**src/rtl/fc_fold_sequencer.sv**
```systemverilog
// fc_fold_sequencer: control-and-collect stage for the folded FC datapath.
// Runs one inference per accepted start: for each fold it pulses the
// accumulator clear, streams STREAM_LEN enable cycles, waits PIPE_LAT settle
// cycles, then captures the clipped MAC slice into the result vector. The full
// DIM_OUT vector is offered on a valid/ready handshake.
// Optional build macro FC_SAT_FLAG_EN adds out_sat, one flag per element
// marking values sitting on a clip rail (all zeros or all ones).
module fc_fold_sequencer #(
   parameter int DIM_OUT    = 8,
   parameter int FOLD       = 2,
   parameter int LOG_FOLD   = 1,
   parameter int INWD       = 8,
   parameter int STREAM_LEN = 256,
   parameter int PIPE_LAT   = 2
) (
   input  logic                             clk,
   input  logic                             rst,
   input  logic                             start,
   output logic                             busy,
   output logic                             fc_enable,
   output logic                             fc_toggle,
   output logic [LOG_FOLD-1:0]              fc_mux_select,
   input  logic [(DIM_OUT/FOLD)*INWD-1:0]   mac_in,
   output logic                             out_valid,
   input  logic                             out_ready,
`ifdef FC_SAT_FLAG_EN
   output logic [DIM_OUT-1:0]               out_sat,
`endif
   output logic [DIM_OUT*INWD-1:0]          out_data
);

   localparam int SLICE   = DIM_OUT / FOLD;
   localparam int SLICE_W = SLICE * INWD;
   // One counter serves both the streaming and the settle phase.
   localparam int CNT_MAX = (STREAM_LEN > PIPE_LAT) ? STREAM_LEN : PIPE_LAT;
   localparam int CNT_W   = (CNT_MAX > 1) ? $clog2(CNT_MAX) : 1;

   localparam logic [CNT_W-1:0]    RUN_LAST   = CNT_W'(STREAM_LEN - 1);
   localparam logic [CNT_W-1:0]    DRAIN_LAST = CNT_W'((PIPE_LAT > 0) ? PIPE_LAT - 1 : 0);
   localparam logic [LOG_FOLD-1:0] FOLD_LAST  = LOG_FOLD'(FOLD - 1);

   typedef enum logic [2:0] {
      S_IDLE,
      S_CLEAR,
      S_RUN,
      S_DRAIN,
      S_CAPTURE,
      S_DONE
   } state_t;

   state_t                    state_q, state_d;
   logic [CNT_W-1:0]          cnt_q, cnt_d;
   logic [LOG_FOLD-1:0]       fold_q, fold_d;
   logic [DIM_OUT*INWD-1:0]   data_d;
`ifdef FC_SAT_FLAG_EN
   logic [DIM_OUT-1:0]        sat_d;

   // True when an element sits on either clip rail.
   function automatic logic is_rail(input logic [INWD-1:0] v);
      return (v == '0) || (v == '1);
   endfunction
`endif

   // The fold index doubles as the datapath fold select, so it is stable from
   // CLEAR through CAPTURE of each fold.
   assign fc_mux_select = fold_q;

   // Next-state, counter, fold and capture logic
   always_comb begin
      state_d = state_q;
      cnt_d   = cnt_q;
      fold_d  = fold_q;
      data_d  = out_data;
`ifdef FC_SAT_FLAG_EN
      sat_d   = out_sat;
`endif
      unique case (state_q)
         S_IDLE: begin
            if (start) begin
               state_d = S_CLEAR;
               fold_d  = '0;
            end
         end
         S_CLEAR: begin
            state_d = S_RUN;
            cnt_d   = '0;
         end
         S_RUN: begin
            if (cnt_q == RUN_LAST) begin
               cnt_d   = '0;
               state_d = (PIPE_LAT == 0) ? S_CAPTURE : S_DRAIN;
            end else begin
               cnt_d = cnt_q + CNT_W'(1);
            end
         end
         S_DRAIN: begin
            if (cnt_q == DRAIN_LAST) begin
               cnt_d   = '0;
               state_d = S_CAPTURE;
            end else begin
               cnt_d = cnt_q + CNT_W'(1);
            end
         end
         S_CAPTURE: begin
            data_d[int'(fold_q)*SLICE_W +: SLICE_W] = mac_in;
`ifdef FC_SAT_FLAG_EN
            for (int k = 0; k < SLICE; k++) begin
               sat_d[int'(fold_q)*SLICE + k] = is_rail(mac_in[k*INWD +: INWD]);
            end
`endif
            if (fold_q == FOLD_LAST) begin
               state_d = S_DONE;
            end else begin
               fold_d  = fold_q + LOG_FOLD'(1);
               state_d = S_CLEAR;
            end
         end
         S_DONE: begin
            if (out_ready) state_d = S_IDLE;
         end
         default: state_d = S_IDLE;
      endcase
   end

   // State register, phase counter and fold index
   always_ff @(posedge clk or posedge rst) begin
      if (rst) begin
         state_q <= S_IDLE;
         cnt_q   <= '0;
         fold_q  <= '0;
      end else begin
         state_q <= state_d;
         cnt_q   <= cnt_d;
         fold_q  <= fold_d;
      end
   end

   // Control outputs registered from the next state so they align with it
   always_ff @(posedge clk or posedge rst) begin
      if (rst) begin
         busy      <= 1'b0;
         fc_enable <= 1'b0;
         fc_toggle <= 1'b0;
         out_valid <= 1'b0;
      end else begin
         busy      <= (state_d != S_IDLE);
         fc_enable <= (state_d == S_RUN);
         fc_toggle <= (state_d == S_CLEAR);
         out_valid <= (state_d == S_DONE);
      end
   end

   // Result vector; a reset discards any partially assembled result
   always_ff @(posedge clk or posedge rst) begin
      if (rst) begin
         out_data <= '0;
`ifdef FC_SAT_FLAG_EN
         out_sat  <= '0;
`endif
      end else begin
         out_data <= data_d;
`ifdef FC_SAT_FLAG_EN
         out_sat  <= sat_d;
`endif
      end
   end

endmodule

```
**config.mk**
```make
export PLATFORM = asap7
export DESIGN_NAME = fc_fold_sequencer
export DESIGN_NICKNAME = d
export VERILOG_FILES = /design/src/rtl/fc_fold_sequencer.sv
export SDC_FILE = /design/constraint.sdc
export NUM_CORES = 1
export LEC_CHECK = 0
export ABC_AREA = 1
export BUFFER_PORTS_ARGS = -buffer_cell BUFx2_ASAP7_75t_R
export CORE_UTILIZATION = 40
export CORNER = TC
export CTS_CLUSTER_DIAMETER = 40
export CTS_CLUSTER_SIZE = 14
export DETAILED_ROUTE_END_ITERATION = 7
export PLACE_DENSITY = 0.62
export SYNTH_ARGS = -nofsm -noshare
export SYNTH_HDL_FRONTEND = slang
export SYNTH_SLANG_ARGS = --single-unit
```
**constraint.sdc**
```tcl
# times in ps, capacitances in fF
create_clock -name clk -period 230 [get_ports clk]
set_input_delay 11.5 -clock clk [delete_from_list [all_inputs] [get_ports clk]]
set_output_delay 11.5 -clock clk [all_outputs]
set_load 1 [all_outputs]
```
**asap7_excerpts/config.mk**
```make
# Some lines of asap7/config.mk
# A value set with ?= is a default, which the design's own settings replace.
export DONT_USE_CELLS          = *x1p*_ASAP7* *xp*_ASAP7*
export DONT_USE_CELLS          += SDF* ICG*
export PLACE_DENSITY ?= 0.60
export MIN_ROUTING_LAYER       ?= M2
export MIN_CLK_ROUTING_LAYER   ?= M4
export MAX_ROUTING_LAYER       ?= M7
```
**asap7_excerpts/tech.lef**
```lef
# Some lines of asap7/lef/asap7_tech_1x_201209.lef
LAYER M2
  TYPE ROUTING ;
  DIRECTION HORIZONTAL ;
  WIDTH 0.018 ;
  PITCH 0.045 0.036 ;
END M2
LAYER M3
  TYPE ROUTING ;
  DIRECTION VERTICAL ;
  PITCH 0.036 ;
  WIDTH 0.018 ;
END M3
LAYER M4
  TYPE ROUTING ;
  DIRECTION HORIZONTAL ;
  PITCH 0.048 ;
  WIDTH 0.024 ;
END M4
LAYER M5
  TYPE ROUTING ;
  DIRECTION VERTICAL ;
  PITCH 0.048 ;
  WIDTH 0.024 ;
END M5
LAYER M6
  TYPE ROUTING ;
  DIRECTION HORIZONTAL ;
  PITCH 0.064 ;
  WIDTH 0.032 ;
END M6
LAYER M7
  TYPE ROUTING ;
  DIRECTION VERTICAL ;
  PITCH 0.064 ;
  WIDTH 0.032 ;
  TYPE ROUTING ;
  DIRECTION VERTICAL ;
END M7
# Some lines of asap7/lef/asap7sc7p5t_28_R_1x_220121a.lef
SITE asap7sc7p5t
  CLASS CORE ;
  SIZE 0.054 BY 0.270 ;
END asap7sc7p5t
```
**asap7_excerpts/setRC.tcl**
```tcl
# Some lines of asap7/setRC.tcl
# Resistance in kohm and capacitance in fF, per um of wire. Final timing uses extracted values instead.
set_layer_rc -layer M2 -resistance 4.62311E-02 -capacitance 1.84542E-01
set_layer_rc -layer M3 -resistance 3.63251E-02 -capacitance 1.53955E-01
set_layer_rc -layer M4 -resistance 2.03083E-02 -capacitance 1.89434E-01
set_layer_rc -layer M5 -resistance 1.93005E-02 -capacitance 1.71593E-01
set_layer_rc -layer M6 -resistance 1.18619E-02 -capacitance 1.76146E-01
set_layer_rc -layer M7 -resistance 1.25311E-02 -capacitance 1.47030E-01
set_wire_rc -signal -resistance 3.23151E-02 -capacitance 1.73323E-01
set_wire_rc -clock -resistance 5.13971E-02 -capacitance 1.44549E-01
```
**asap7_excerpts/cells.lib**
```liberty
/* Parts of the Liberty data used for synthesis and timing (excerpt, values as in the source). It
   holds, for a selection of cell families, the type with the most total area after synthesis of run
   1. Some cells of the worst setup path after layout of run 1 are included. Some of that path's
   arcs have their delay table, with only the index points near the path's slews and loads. Where
   several tables fit an arc's edges, the slowest sets its delay; tables that set no delay on this
   path are left out. The other tables are samples, cut to their first index points. Units and
   nominal conditions, the same in each file, are given once. Other cells, attributes and tables are
   omitted. */
/* asap7/lib/NLDM/asap7sc7p5t_AO_RVT_TT_nldm_211120.lib.gz */
library (asap7sc7p5t_AO_RVT_TT_nldm_211120) {
  delay_model : table_lookup;
  capacitive_load_unit (1,ff);
  leakage_power_unit : "1pW";
  time_unit : "1ps";
  voltage_unit : "1V";
  nom_temperature : 25;
  nom_voltage : 0.7;
  operating_conditions (PVT_0P7V_25C) {
    process : 1;
    temperature : 25;
    voltage : 0.7;
  }
  lu_table_template (delay_template_7x7_x1) {
    variable_1 : input_net_transition;
    variable_2 : total_output_net_capacitance;
  }
  cell (AO21x1_ASAP7_75t_R) {
    area : 0.08748;
    leakage_power () {
      value : 121.333;
    }
    pin (Y) {
      direction : output;
      function : "(A1 * A2) + (B)";
    }
    pin (A1) {
      direction : input;
      capacitance : 0.556025;
    }
    pin (A2) {
      direction : input;
      capacitance : 0.57002;
    }
    pin (B) {
      direction : input;
      capacitance : 0.570737;
    }
  }
  cell (AO21x2_ASAP7_75t_R) {
    area : 0.10206;
    pin (Y) {
      direction : output;
      function : "(A1 * A2) + (B)";
      timing () {
        related_pin : "B";
        timing_sense : positive_unate;
        timing_type : combinational;
        when : "(!A1 * A2)";
        cell_fall (delay_template_7x7_x1) {
          index_1 ("5, 10, 20");
          index_2 ("1.44, 2.88");
          values ( \
            "25.3696, 28.8538", \
            "26.6295, 30.1124", \
            "29.1894, 32.6963" \
          );
        }
      }
    }
    pin (A1) {
      direction : input;
      capacitance : 0.556339;
    }
    pin (A2) {
      direction : input;
      capacitance : 0.5718;
    }
    pin (B) {
      direction : input;
      capacitance : 0.572446;
    }
  }
}
/* asap7/lib/NLDM/asap7sc7p5t_INVBUF_RVT_TT_nldm_220122.lib.gz */
library (asap7sc7p5t_INVBUF_RVT_TT_nldm_211120) {
  lu_table_template (delay_template_7x7_x1) {
    variable_1 : input_net_transition;
    variable_2 : total_output_net_capacitance;
  }
  cell (BUFx10_ASAP7_75t_R) {
    area : 0.20412;
    pin (Y) {
      direction : output;
      function : "A";
      timing () {
        related_pin : "A";
        timing_sense : positive_unate;
        timing_type : combinational;
        cell_fall (delay_template_7x7_x1) {
          index_1 ("10, 20, 40");
          index_2 ("11.52, 23.04, 46.08");
          values ( \
            "26.4885, 31.3623, 39.8417", \
            "30.1376, 35.0221, 43.5095", \
            "37.1681, 42.0433, 50.4936" \
          );
        }
      }
    }
    pin (A) {
      direction : input;
      capacitance : 1.20694;
    }
  }
}
/* asap7/lib/NLDM/asap7sc7p5t_SEQ_RVT_TT_nldm_220123.lib */
library (asap7sc7p5t_SEQ_RVT_TT_nldm_220123) {
  lu_table_template (delay_template_7x7) {
    variable_1 : input_net_transition;
    variable_2 : total_output_net_capacitance;
  }
  power_lut_template (passive_power_template_7x1) {
    variable_1 : input_transition_time;
  }
  cell (DFFASRHQNx1_ASAP7_75t_R) {
    area : 0.37908;
    leakage_power () {
      value : 288.555;
    }
    pin (QN) {
      direction : output;
      function : "IQN";
      timing () {
        related_pin : "CLK";
        timing_sense : non_unate;
        timing_type : rising_edge;
        cell_fall (delay_template_7x7) {
          index_1 ("10, 20, 40, 80");
          index_2 ("1.44, 2.88, 5.76");
          values ( \
            "59.8579, 68.9454, 82.3745", \
            "63.2169, 72.3062, 85.7377", \
            "68.8819, 77.9739, 91.4094", \
            "77.1001, 86.1947, 99.6339" \
          );
        }
      }
    }
    pin (CLK) {
      direction : input;
      capacitance : 0.462899;
      internal_power () {
        when : "(!D * !RESETN * !SETN * !QN)";
        rise_power (passive_power_template_7x1) {
          index_1 ("5, 10, 20");
          values ( \
            "0.267014, 0.264108, 0.259228" \
          );
        }
      }
    }
    pin (D) {
      direction : input;
      capacitance : 0.561679;
    }
    pin (RESETN) {
      direction : input;
      capacitance : 0.73979;
    }
    pin (SETN) {
      direction : input;
      capacitance : 1.07945;
    }
    ff (IQN,IQNN) {
      clear : "!SETN";
      clocked_on : "CLK";
      next_state : "!D";
      preset : "!RESETN";
    }
  }
}
/* asap7/lib/NLDM/asap7sc7p5t_SIMPLE_RVT_TT_nldm_211120.lib.gz */
library (asap7sc7p5t_SIMPLE_RVT_TT_nldm_211120) {
  lu_table_template (delay_template_7x7_x1) {
    variable_1 : input_net_transition;
    variable_2 : total_output_net_capacitance;
  }
  cell (AND3x1_ASAP7_75t_R) {
    area : 0.08748;
    leakage_power () {
      value : 100.76;
    }
    pin (Y) {
      direction : output;
      function : "(A * B * C)";
      timing () {
        related_pin : "A";
        timing_sense : positive_unate;
        timing_type : combinational;
        cell_fall (delay_template_7x7_x1) {
          index_1 ("40, 80, 160");
          index_2 ("0.72, 1.44");
          values ( \
            "23.537, 26.3348", \
            "29.7724, 32.7589", \
            "37.9195, 41.2183" \
          );
        }
      }
    }
    pin (A) {
      direction : input;
      capacitance : 0.589755;
    }
    pin (B) {
      direction : input;
      capacitance : 0.553015;
    }
    pin (C) {
      direction : input;
      capacitance : 0.55229;
    }
  }
  cell (NAND2x2_ASAP7_75t_R) {
    area : 0.1458;
    pin (Y) {
      direction : output;
      function : "(!A) + (!B)";
      timing () {
        related_pin : "A";
        timing_sense : negative_unate;
        timing_type : combinational;
        cell_rise (delay_template_7x7_x1) {
          index_1 ("20, 40, 80, 160");
          index_2 ("1.44, 2.88");
          values ( \
            "15.6461, 18.69", \
            "21.1904, 25.2834", \
            "28.903, 34.6813", \
            "40.2223, 47.9293" \
          );
        }
      }
    }
    pin (A) {
      direction : input;
      capacitance : 1.92205;
    }
    pin (B) {
      direction : input;
      capacitance : 2.03952;
    }
  }
  cell (NOR2x2_ASAP7_75t_R) {
    area : 0.1458;
    pin (Y) {
      direction : output;
      function : "(!A * !B)";
      timing () {
        related_pin : "A";
        timing_sense : negative_unate;
        timing_type : combinational;
        cell_fall (delay_template_7x7_x1) {
          index_1 ("10, 20, 40");
          index_2 ("1.44, 2.88, 5.76, 11.52");
          values ( \
            "10.4477, 12.9059, 17.7242, 27.2258", \
            "13.5865, 16.426, 21.2654, 30.7164", \
            "18.053, 21.9103, 27.9938, 37.7915" \
          );
        }
      }
    }
    pin (A) {
      direction : input;
      capacitance : 1.93079;
    }
    pin (B) {
      direction : input;
      capacitance : 2.05083;
    }
  }
}
```
Word level (Yosys, flattened, before mapping)

Cells that the tools add are included.

Bits in registers: 80
Latch bits: 0
Bits in writable memories: 0
Bits in read-only memories: 0
Input port bits: 36
Output and inout port bits: 69
Memories kept: 0

Add/sub/neg operators: 3
Multiply operators: 0
Div/mod/pow operators: 0
Magnitude comparators: 0
Equal/unequal tests: 11
Shift-type cells: 2
Mux-type cells: 13
Bitwise logic cells: 0
Reduce and logical (&&, ||, !) cells: 5

Operator list:

| cell                       | number |
|---|---|
| $bwmux W64                 | 1 |
| $shift A32 B33 Y64 const A | 1 |
| $shiftx A32 B33 Y64        | 1 |
| $neg A6 Y33                | 1 |
| $pmux W8 S3                | 1 |
| $pmux W3 S6                | 1 |
| $mux W8                    | 2 |
| $mux W3                    | 5 |
| $eq A3 B2 Y1 const B       | 3 |
| $eq A3 B3 Y1 const B       | 3 |
| $add A8 B1 Y8 const B      | 1 |
| $eq A8 B1 Y1 const B       | 1 |
| $eq A8 B8 Y1 const B       | 1 |
| $eq A3 B1 Y1 const B       | 2 |
| $reduce_bool A3 Y1         | 2 |
| $logic_not A3 Y1           | 1 |
| $mux W1                    | 2 |
| $ne A2 B2 Y1 const B       | 1 |
| $pmux W1 S2                | 1 |
| $reduce_and A2 Y1          | 1 |
| $reduce_bool A2 Y1         | 1 |
| $add A1 B1 Y1 const B      | 1 |

Longest topological paths before layout

Gate-level depths: netlist of run 1.

Depth after elaboration: 4
Depth in mapped cells: 8
Depth with buffers taken out: 8

Worst setup path before layout of run 1

OpenSTA, ideal clock, no wires.

Path type: register -> register
Start: register state_q[0]
End: register out_data[44]
Data arrival time: 211.1 ps
Required time: 211.3 ps
Path slack: 0.2 ps
Stages on the path, launching flop included: 7
Buffers on the path: 1
Clock period less this slack: 229.8 ps
Path through: DFFASRHQNx1 -> NAND2x2 -> NOR2x2 -> AND2x4 -> INVx2 -> BUFx4f -> AO21x2

Longest elaborated chain between the ends: 1

Ends and longest elaborated chain:

| item                   | RTL line | text |
|---|---|---|
| from (decl)            | 51       | `state_t state_q, state_d;` |
| from (signal assigned) | 132      | `state_q <= state_d;` |
| $eq A3 B3 Y1           | 77       | `unique case (state_q)` |
| to (signal assigned)   | 161      | `out_data <= data_d;` |
| to (decl)              | 29       | `output logic [DIM_OUT*INWD-1:0] out_data` |

No other way between the ends.
A chain may end at the register's enable or synchronous reset.

Worst setup path after layout of run 1

Start: register state_q[1]
End: register out_data[23]

The elaborated chain is that of the path after synthesis.

Use of the excerpt's cells after synthesis of run 1

Instances and area:

| library cell     | number | area (um^2) |
|---|---|---|
| DFFASRHQNx1      | 80     | 30.326 |
| AND3x1           | 68     | 5.949 |
| AO21x1           | 42     | 3.674 |
| AO21x2           | 25     | 2.552 |
| NAND2x2          | 5      | 0.729 |
| NOR2x2           | 5      | 0.729 |
| other types (21) | 154    | 11.008 |
| all cells        | 379    | 54.967 |

Worst setup path after layout of run 1, arc by arc

With extracted wires. A load is pins plus wire; the timer also models wire resistance, so a delay can differ from the table's value at that load.

Path type: register -> register
Clock arrival at the launching flip-flop: 63.0 ps

Arcs:

| library cell | timing arc | edges        | wire delay to the input (ps) | slew at the input (ps) | fanout | output load (fF) | cell delay (ps) | output arrival (ps) |
|---|---|---|---|---|---|---|---|---|
| DFFASRHQNx1  | CLK -> QN  | rise -> fall | 0.0                          | 22.7                   | 3      | 4.53             | 80.6            | 143.5 |
| NAND2x2      | A -> Y     | fall -> rise | 0.3                          | 51.1                   | 2      | 2.77             | 27.5            | 171.3 |
| NOR2x2       | A -> Y     | rise -> fall | 0.2                          | 28.1                   | 4      | 4.04             | 20.7            | 192.2 |
| BUFx10       | A -> Y     | fall -> fall | 0.3                          | 22.8                   | 43     | 32.10            | 34.2            | 226.7 |
| AND3x1       | A -> Y     | fall -> fall | 12.7                         | 51.3                   | 1      | 0.74             | 25.4            | 264.8 |
| AO21x2       | B -> Y     | fall -> fall | 0.1                          | 9.5                    | 1      | 0.70             | 24.7            | 289.6 |

Data arrival time: 289.7 ps
Required time: 288.5 ps
Path slack: -1.1 ps

==> results.toml, run 1 <==
[critical_path]
rr_endpoint = "out_data[23]"
crit_cells = 5
worstPathArrival_ps = 290
timing.rr.start = "state_q[1]"
slowest_delay_ps = 81
cp_max_fo = 43
crit_end = "out_data[23]"
cp.buffers_inverters = 1
worst-endpoint-required_ps = 289
startpoint = "state_q[1]"
end_kind = "register"
critPathKind = "reg -> reg"
crit_slowest_cell = "DFFASRHQNx1"
crit_family = "flip-flops"
worstPathCellList = "NAND2x2, NOR2x2, BUFx10, AND3x1, AO21x2"
r2r_setup_slack_ps = -1
start_kind = "register"
r2r_cells = 5

[cells_and_area]
final_common_cell = "BUFx2"
syn_to_final_growth_pct = 40.4
final_cell_count_no_fill = 746
mostFrequentLayoutCells = "BUFx2 (174), DFFASRHQNx1 (80), TIEHIx1 (80)"
nets = 692
layout-drive-gt1-share_pct = 42.6
seq_area_um2 = 30.3
fillerInstances = 766
antenna_cells = 0
multi_input_area_um2 = 18.8

[synthesis]
async_flop_share_pct = 100
synthCells = 379
yosys.area.top_type = "DFFASRHQNx1"
synth_cell_types = 27
ys_ff_latch = 80
synth_area_um2 = 55.0
synthTopCellsByArea = "DFFASRHQNx1 (55%), AND3x1 (11%), AO21x1 (6.7%)"
yosysTopAreaCellShare_pct = 55.2
yosysWarnings = 1
avgSynthCellArea_um2 = 0.145
synth_flop_cell = "DFFASRHQNx1"
ys_seq_area_share_pct = 55.2

[routing]
routed_wl_um = 1230
drc = 0
wire_per_inst_um = 1.65
postRouteAntennaNets = 0
via_per_inst = 5.84
firstDrtPassIters = 3
num_vias = 4356
first_iter_violations = 70

[timing]
period_needed_ps = 231
grt_setup_unrepaired = "true"
hold_viol = 0
worst_slack_ps = -1.11
max_freq_ghz = 4.33
finalSetupViolCount = 7
final_max_slew_viol_count = 0
worst_pin_slew_ps = 59.4
whs_ps = 3.54
fin_crit_sh_pct = 100
fin_skew_ps = 3.80
relSlewSlack_pct = 81.4

[global_route]
grtUsageTotal_pct = 8.12
first_global_vias = 4123
gr-usage-m2_pct = 17.5
grt_max_degree = 44
grt_pass1_wl_um = 1980
grt_overflow = 0
grt_busiest_layer = "M2"
grt_use_m4_pct = 2.48
grt_use_m3_pct = 16.3

[place]
hpwl_um = 844
place_congestion = 0.551
dp.cells = 650
place_ws_ps = -7.87
port_buffers = 104

[clock_tree]
cts.sinks = 80
clockBufferDepth = 2
root_buffer = "BUFx4"
cts_buffers = 9
clk_pin_slew_ps = 23
htreeDepth = 3
cts_tree = "done"
clock_latency_ps = 64

[pwr]
power.density_nw_per_um2 = 21700
combPwrFrac_pct = 48.1
clock_power_share_pct = 15.7
ir_drop_mv = 6.68
p_leak_nw = 60.4
p_sw_share_pct = 36.3
p_seq_share_pct = 36.2
p_int_mw = 1.07
p_sw_mw = 0.609

[floorplanning]
rows = 43
start_util_pct = 40.6
ios = 105
die_area_um2 = 188
die_w_um = 13.7
core_area_um2 = 135
die-height_um = 13.7

[job]
cap_violations = 0

[run_status]
violations = "negative setup slack"
status = "finished, violations left"

[hold_path]
hp-class = "in -> async"
==> worst reg2reg max path, stage by stage (launching register included) <==
cell and delay [ps]:
DFFASRHQNx1 81, NAND2x2 28, NOR2x2 21, BUFx10 34, AND3x1 38, AO21x2 25
==> worst min path at each step <==
stage | slack [ps] | cells past startpoint | from | end
after detailed placement | 26 | 2 | rst | out_data[2]
after global routing | 2 | 5 | rst | out_valid
final | 4 | 5 | rst | out_valid
after floorplan | 31 | 2 | mac_in[0] | out_data[32]
after CTS | 4 | 5 | rst | out_valid
after global placement | 26 | 2 | rst | out_data[2]
==> state kept, by name (all words and copies together), names as in the netlist <==
register and cells:
out_data 64, fc_mux_select 1, busy 1, fc_toggle 1, fc_enable 1, state_q 3, out_valid 1, cnt_q 8
==> layout make-up <==
class | count | share of cell area (%)
tie | 80 | 4.53
multi-input combinational | 191 | 24.4
sequential | 80 | 39.3
clock inverter | 2 | 0.189
tap | 86 | 3.25
clock buffer | 13 | 2.00
inverter | 87 | 5.18
timing repair buffer | 207 | 21.2
==> metal layers <==
| layer | vias to the layer above | wire length [um] |
|---|---|---|
| M1 | 1660 | - |
| M2 | 2386 | 467 |
| M3 | 246 | 608 |
| M4 | 64 | 103 |
| M5 | 0 | 53 |
| M6 | 0 | 0 |
| M7 | - | 0 |
==> power groups by stage <==
stage          registers (mW)  clock network [mW]  logic, mW
3_5_place_dp            0.619                   0      0.759
4_1_cts                 0.608               0.266      0.787
6_report                0.607               0.264      0.807
5_1_grt                 0.615               0.280      0.854
2_1_floorplan           0.618                   0      0.509
3_3_place_gp            0.616                   0      0.755
==> metrics by stage <==
step / utilization (%) / area, um^2 / TNS (ps) / total power, mW
CTS: 55.9 / 75.7 / 0 / 1.66
detailed placement: 50.9 / 68.9 / -113 / 1.38
global placement: 50.9 / 68.9 / -29.7 / 1.37
floorplan: - / 58.4 / 0 / 1.13
finish: 57.0 / 77.2 / -3.04 / 1.68
global route: 57.0 / 77.2 / -224 / 1.75
==> cell families (layout without fill, tap and decap cells) <==
logic type / count (synthesis) / after routing / share of synthesized area (%)
and+or+nand+nor: 111 / 111 / 19.5
DFF: 80 / 80 / 55.2
other: 1 / 80 / 0.0796
buffers and inverters: 107 / 309 / 10.9
xor gates and xnor gates: 2 / 2 / 0.584
AOI/OAI and AO/OA: 78 / 78 / 13.7
==> Yosys cell counts (3+ instances only) <==
cell type / instances
NAND2x1: 8
AND2x2: 5
NOR2x1: 13
AND3x1: 68
OA21x2: 3
BUFx6f: 7
AOI21x1: 3
NOR2x2: 5
NAND2x2: 5
INVx2: 5
BUFx4f: 3
AO21x1: 42
INVx1: 81
BUFx2: 10
AO21x2: 25
DFFASRHQNx1: 80
OR3x1: 3
==> repair_timing <==
| action | 4_1_cts | 5_1_grt |
|---|---|---|
| setup buffers | 1 | 8 |
| hold endpoints to repair | 133 | 0 |
| gates cloned | 0 | 3 |
| pin swaps | 3 | 20 |
| hold buffers | 69 | 0 |
| gates resized for setup | 1 | 18 |
| endpoints found under the setup margin | 53 | 68 |
(Power assumes the default switching activity.)
==> run 2: changes to the inputs <==
--- a/config.mk
+++ b/config.mk
@@ -7,12 +7,14 @@
 export LEC_CHECK = 0
 export ABC_AREA = 1
 export BUFFER_PORTS_ARGS = -buffer_cell BUFx2_ASAP7_75t_R
-export CORE_UTILIZATION = 40
+export CELL_PAD_IN_SITES_DETAIL_PLACEMENT = 0
+export CELL_PAD_IN_SITES_GLOBAL_PLACEMENT = 1
+export CORE_UTILIZATION = 39
 export CORNER = TC
 export CTS_CLUSTER_DIAMETER = 40
 export CTS_CLUSTER_SIZE = 14
 export DETAILED_ROUTE_END_ITERATION = 7
-export PLACE_DENSITY = 0.62
+export PLACE_DENSITY = 0.74
 export SYNTH_ARGS = -nofsm -noshare
 export SYNTH_HDL_FRONTEND = slang
 export SYNTH_SLANG_ARGS = --single-unit
==> run 2 against run 1 <==
Compared with the run above:
- the flow still finishes with violations (negative setup slack)
- worst hold slack gained 4.3 ps
- power grew 1.2%
- sequential power is essentially flat
- critical path depth grew 1
==> results.toml, run 2 (synthesis gave the netlist of run 1 again) <==
[cells_and_area]
final_common_cell = "BUFx2"
nets = 692
syn_to_final_growth_pct = 42.1
largestRegisters = "out_data (64), cnt_q (8), state_q (3)"
antenna_cells = 0
largest_reg_flops = 64
mostFrequentLayoutCells = "BUFx2 (175), DFFASRHQNx1 (80), TIEHIx1 (80)"
largest_register = "out_data"
layout-drive-gt1-share_pct = 42.7

[routing]
routed_wl_um = 1270
firstDrtPassIters = 4
wire_per_inst_um = 1.70
num_vias = 4393
postRouteAntennaNets = 0
dr_wl_m4_um = 123
wl_m3_um = 607
first_iter_violations = 51
m2Wirelength_um = 491
via_per_inst = 5.88
drc = 0

[critical_path]
critPathKind = "reg -> reg"
worstPathArrival_ps = 290
crit_family = "flip-flops"
slowest_delay_ps = 74
crit_end = "out_data[18]"
startpoint = "state_q[0]"
start_kind = "register"
cp.buffers_inverters = 2
worst-endpoint-required_ps = 279
r2r_cells = 6
rr_endpoint = "out_data[18]"
crit_cells = 6
crit_slowest_cell = "DFFASRHQNx1"
cp_max_fo = 44
worstPathCellList = "NAND2x2, NOR2x2, BUFx6f, BUFx12f, AND3x1, AO21x1"
timing.rr.start = "state_q[0]"
r2r_setup_slack_ps = -12
end_kind = "register"

[timing]
period_needed_ps = 242
finalSetupViolCount = 26
final_max_slew_viol_count = 0
fin_skew_ps = 4.30
setup_tns_ps = -168
relSlewSlack_pct = 67.8
grt_setup_unrepaired = "true"
max_freq_ghz = 4.14
worst_pin_slew_ps = 103
hold_viol = 0
worst_slack_ps = -11.6
fin_crit_sh_pct = 105

[pwr]
p_leak_nw = 62.1
power.density_nw_per_um2 = 21700
total_power_mw = 1.70
ir_drop_mv = 6.67

[floorplanning]
die_w_um = 13.9
start_util_pct = 40.0
die-height_um = 13.9
rows = 43
core_area_um2 = 137
ios = 105
die_area_um2 = 192

[clock_tree]
cts_buffers = 9
clk_pin_slew_ps = 25
cts_tree = "done"
clockBufferDepth = 2
cts.sinks = 80
root_buffer = "BUFx4"
clock_latency_ps = 65
htreeDepth = 3

[global_route]
first_global_vias = 4077
grtUsageTotal_pct = 7.97
grt_pass1_wl_um = 1980
grt_overflow = 0
grt_max_degree = 45

[hold_path]
hp-start = "start"
hp-class = "in -> reg"

[place]
hpwl_um = 886
place_congestion = 0.532
port_buffers = 104

[run_status]
status = "finished, violations left"
violations = "negative setup slack"

[job]
cap_violations = 0
-- run 2: changes by cell type in the layout (fill, tap and decap cells not counted), moves of 3 or more --
cell     change
BUFx3        -5
BUFx6f       +5
BUFx12f      +3
INVx4        +3
-- run 2: worst min-delay path by stage --
| stage | end | slack (ps) | cells past startpoint |
|---|---|---|---|
| after floorplan | out_data[32] | 31 | 2 |
| after global placement | cnt_q[5] | 39 | 2 |
| after detailed placement | cnt_q[5] | 39 | 2 |
| after global routing | out_data[51] | 6 | 5 |
| after CTS | fc_toggle | 6 | 6 |
| final | fc_toggle | 8 | 6 |
-- run 2: per-layer routing --
metal | track usage (%) | part of all wire [%]
M2 | 18.3 | 39
M3 | 15.3 | 48
M4 | 2.77 | 9.7
M5 | 3.00 | 3.6
M6 | 0 | 0
M7 | 0 | 0
-- run 2: per-stage QoR --
step           utilization (%)  hold slack (ps)  instance area [um^2]  worst slack (ps)  cells
6_report                  56.9             7.86                  78.1             -11.6    747
5_1_grt                   56.9             6.28                  78.1             -12.0    747
4_1_cts                   55.8             5.85                  76.7             -5.52    739
3_5_place_dp              50.3             38.8                  69.0             -6.10    651
3_3_place_gp              50.3             38.9                  69.0             -3.22    651
2_1_floorplan                -             31.1                  58.4             0.184    458
-- run 2: cell type report --
class / instances / area (um^2)
multi-input cells: 191 / 18.7
tie cells: 80 / 3.50
clock buffers: 12 / 1.40
flip-flops and latches: 80 / 30.3
inverters: 87 / 4.01
fillers: 794 / 59.2
well taps: 86 / 2.51
clock inverters: 4 / 0.802
repair buffers: 207 / 16.9
-- run 2: worst reg2reg max path, stage delays in order (launching register included) --
cell	delay (ps)
DFFASRHQNx1	74
NAND2x2	18
NOR2x2	19
BUFx6f	23
BUFx12f	22
AND3x1	53
AO21x1	17
-- run 2: where the power goes --
part | switching (mW) | internal [mW] | total, mW | leakage, nW
combinational | 0.419 | 0.397 | 0.816 | 47.6
sequential | 0.0559 | 0.550 | 0.606 | 12.3
clock | 0.155 | 0.121 | 0.276 | 2.22
-- run 2: what timing repair did --
action,CTS,global route
gates resized for setup,7,17
pin swaps,1,36
hold buffers,70,0
endpoints found under the setup margin,69,69
setup buffers,2,6
hold endpoints to repair,89,0
cloned,0,3
==> run 3: changes to the inputs <==
--- a/config.mk
+++ b/config.mk
@@ -5,7 +5,6 @@
 export SDC_FILE = /design/constraint.sdc
 export NUM_CORES = 1
 export LEC_CHECK = 0
-export ABC_AREA = 1
 export BUFFER_PORTS_ARGS = -buffer_cell BUFx2_ASAP7_75t_R
 export CELL_PAD_IN_SITES_DETAIL_PLACEMENT = 0
 export CELL_PAD_IN_SITES_GLOBAL_PLACEMENT = 1
==> run 3 against run 2 <==
Compared with the run above:
- the flow still finishes with violations (negative setup slack)
- critical path depth unchanged
- wire length decreased by 2.2%
- combinational power decreased by 12%
- sequential cell count unchanged
- sequential power increased by 7.3%
- die area decreased by 1.8%
- final cell count increased by 2.5%
- power decreased by 4.4%
- non-clock buffer count increased by 37
- clock skew increased by 0.14 ps
- maximum frequency increased by 0.45%
- critical path type unchanged
- largest power group unchanged
==> results.toml, run 3 <==
[run_status]
status = "finished, violations left"
violations = "negative setup slack"

[floorplanning]
core_area_um2 = 136
start_util_pct = 39.6
die_area_um2 = 189
die-height_um = 13.7
ios = 105
die_w_um = 13.7
rows = 43

[synthesis]
yosysWarnings = 1
avgSynthCellArea_um2 = 0.150
synth_cell_types = 29
yosysTopAreaCellShare_pct = 56.3
synth_flop_cell = "DFFASRHQNx1"
ys_ff_latch = 80
async_flop_share_pct = 100
synthCells = 359
ys_seq_area_share_pct = 56.3
yosys.area.top_type = "DFFASRHQNx1"
synthTopCellsByCount = "DFFASRHQNx1 (80), INVx1 (78), NAND2x1 (36), OA21x2 (36), AO21x1 (35)"
synth_area_um2 = 53.8
yosysMostFrequentCell = "DFFASRHQNx1"
synthTopCellsByArea = "DFFASRHQNx1 (56%), OA21x2 (6.8%), INVx1 (6.3%)"

[clock_tree]
clock_latency_ps = 64
cts.sinks = 80
clockBufferDepth = 2
root_buffer = "BUFx4"
cts_tree = "done"
clk_pin_slew_ps = 23
htreeDepth = 3
cts_buffers = 9

[cells_and_area]
largestRegisters = "out_data (64), cnt_q (8), state_q (3)"
nets = 711
mostFrequentLayoutCells = "BUFx2 (205), DFFASRHQNx1 (80), TIEHIx1 (80)"
antenna_cells = 0
final_area_um2 = 79.7
fillerInstances = 754
largest_register = "out_data"
final_common_cell = "BUFx2"
final_cell_count_no_fill = 766
largest_reg_flops = 64
syn_to_final_growth_pct = 48.1
layout-drive-gt1-share_pct = 46.8

[pwr]
clock_power_share_pct = 15.6
p_sw_share_pct = 34.2
p_leak_nw = 67.3
power.density_nw_per_um2 = 20400
p_sw_mw = 0.555
ir_drop_mv = 5.59
p_int_mw = 1.07
combPwrFrac_pct = 44.3
total_power_mw = 1.62
p_seq_share_pct = 40.1

[global_route]
first_global_vias = 4046
grt_pass1_wl_um = 1890
grt_overflow = 0
grt_max_degree = 39
grtUsageTotal_pct = 7.66

[routing]
wire_per_inst_um = 1.62
via_per_inst = 5.65
first_iter_violations = 41
firstDrtPassIters = 4
wl_m3_um = 612
routed_wl_um = 1240
postRouteAntennaNets = 0
dr_wl_m4_um = 118
num_vias = 4328
drc = 0
m2Wirelength_um = 449

[timing]
final_max_slew_viol_count = 0
hold_viol = 0
finalSetupViolCount = 54
grt_setup_unrepaired = "true"
max_freq_ghz = 4.16
whs_ps = 2.58
worst_pin_slew_ps = 82.8
relSlewSlack_pct = 74.1
fin_crit_sh_pct = 105
setup_tns_ps = -384
period_needed_ps = 241
worst_slack_ps = -10.6
fin_skew_ps = 4.43

[critical_path]
worstPathArrival_ps = 286
slowest_delay_ps = 78
crit_slowest_cell = "DFFASRHQNx1"
end_kind = "register"
cp.buffers_inverters = 2
worst-endpoint-required_ps = 276
crit_family = "flip-flops"
start_kind = "register"
worstPathCellList = "NAND2x2, OR3x2, BUFx6f, BUFx12f, NAND2x1, OA21x2"
cp_max_fo = 7
critPathKind = "reg -> reg"

[hold_path]
hp-class = "in -> reg"

[place]
port_buffers = 104
hpwl_um = 793
dp.cells = 632
placed_area_um2 = 67.2
place_congestion = 0.543

[job]
cap_violations = 0
## run 3: changes by cell type after synthesis, sizes merged, moves of 3 or more
cell,delta
NOR2,+17
AND3,-66
AND4,+3
AND2,-3
AOI211,+3
AO21,-32
NAND2,+24
OA21,+33
OR4,+3
INV,-9
OR3,+3
## run 3: cell families after synthesis
logic type,share of synthesized area (%)
compound gates,16.2
flops,56.3
xor+xnor,0.298
simple gates,16.1
buf+inv,11.0
other cells,0.0813
## run 3: worst paths after layout
kind / slack [ps] / to / startpoint / cells past startpoint
min in group asynchronous: 13 / out_data[61] / rst / 5
min: 3 / out_data[18] / mac_in[18] / 4
max reg2reg: -11 / out_data[33] / state_q[0] / 6
max: -11 / out_data[33] / state_q[0] / 6
max in group asynchronous: 131 / out_data[53] / rst / 6
min reg2reg: 60 / fc_mux_select / state_q[2] / 1
## run 3: worst min-delay path, stage by stage
cell    delay (ps)
BUFx2           15
BUFx2           17
BUFx2           18
AO21x1          21
## run 3: layer usage
metal	up-vias	track usage, %
M1	1662	-
M2	2303	17.2
M3	289	14.6
M4	69	2.58
M5	3	3.48
M6	2	0
M7	-	0
## run 3: repair_timing
item	in CTS	in global routing
hold endpoints to repair	87	23
hold buffers	81	17
cloned	0	8
pin swaps	2	2
gates resized for setup	5	30
setup buffers	3	9
setup endpoints to repair	61	66
## run 3: power groups by stage
stage                     logic (mW)  registers [mW]  clock network (mW)
after global placement         0.646           0.657                   0
after floorplan                0.428           0.647                   0
final                          0.719           0.650               0.253
after CTS                      0.689           0.644               0.256
after global routing           0.762           0.660               0.271
after detailed placement       0.650           0.657                   0
## run 3: cell type report
cell class,count,area [um^2],share of cell area (%)
tap,86,2.51,3.15
sequential,80,30.3,38.1
multi-input combinational,182,18.2,22.8
clock buffer,14,1.52,1.90
clock inverter,2,0.146,0.183
inverter,78,3.46,4.34
tie,80,3.50,4.39
timing repair buffer,244,20.1,25.2
## run 3: per-stage QoR
| stage | util [%] | setup WS, ps |
|---|---|---|
| global route | 58.6 | -15.0 |
| CTS | 55.3 | -2.69 |
| finish | 58.6 | -10.6 |
| floorplan | - | -6.46 |
| global placement | 49.4 | -4.39 |
| detailed placement | 49.4 | -8.90 |
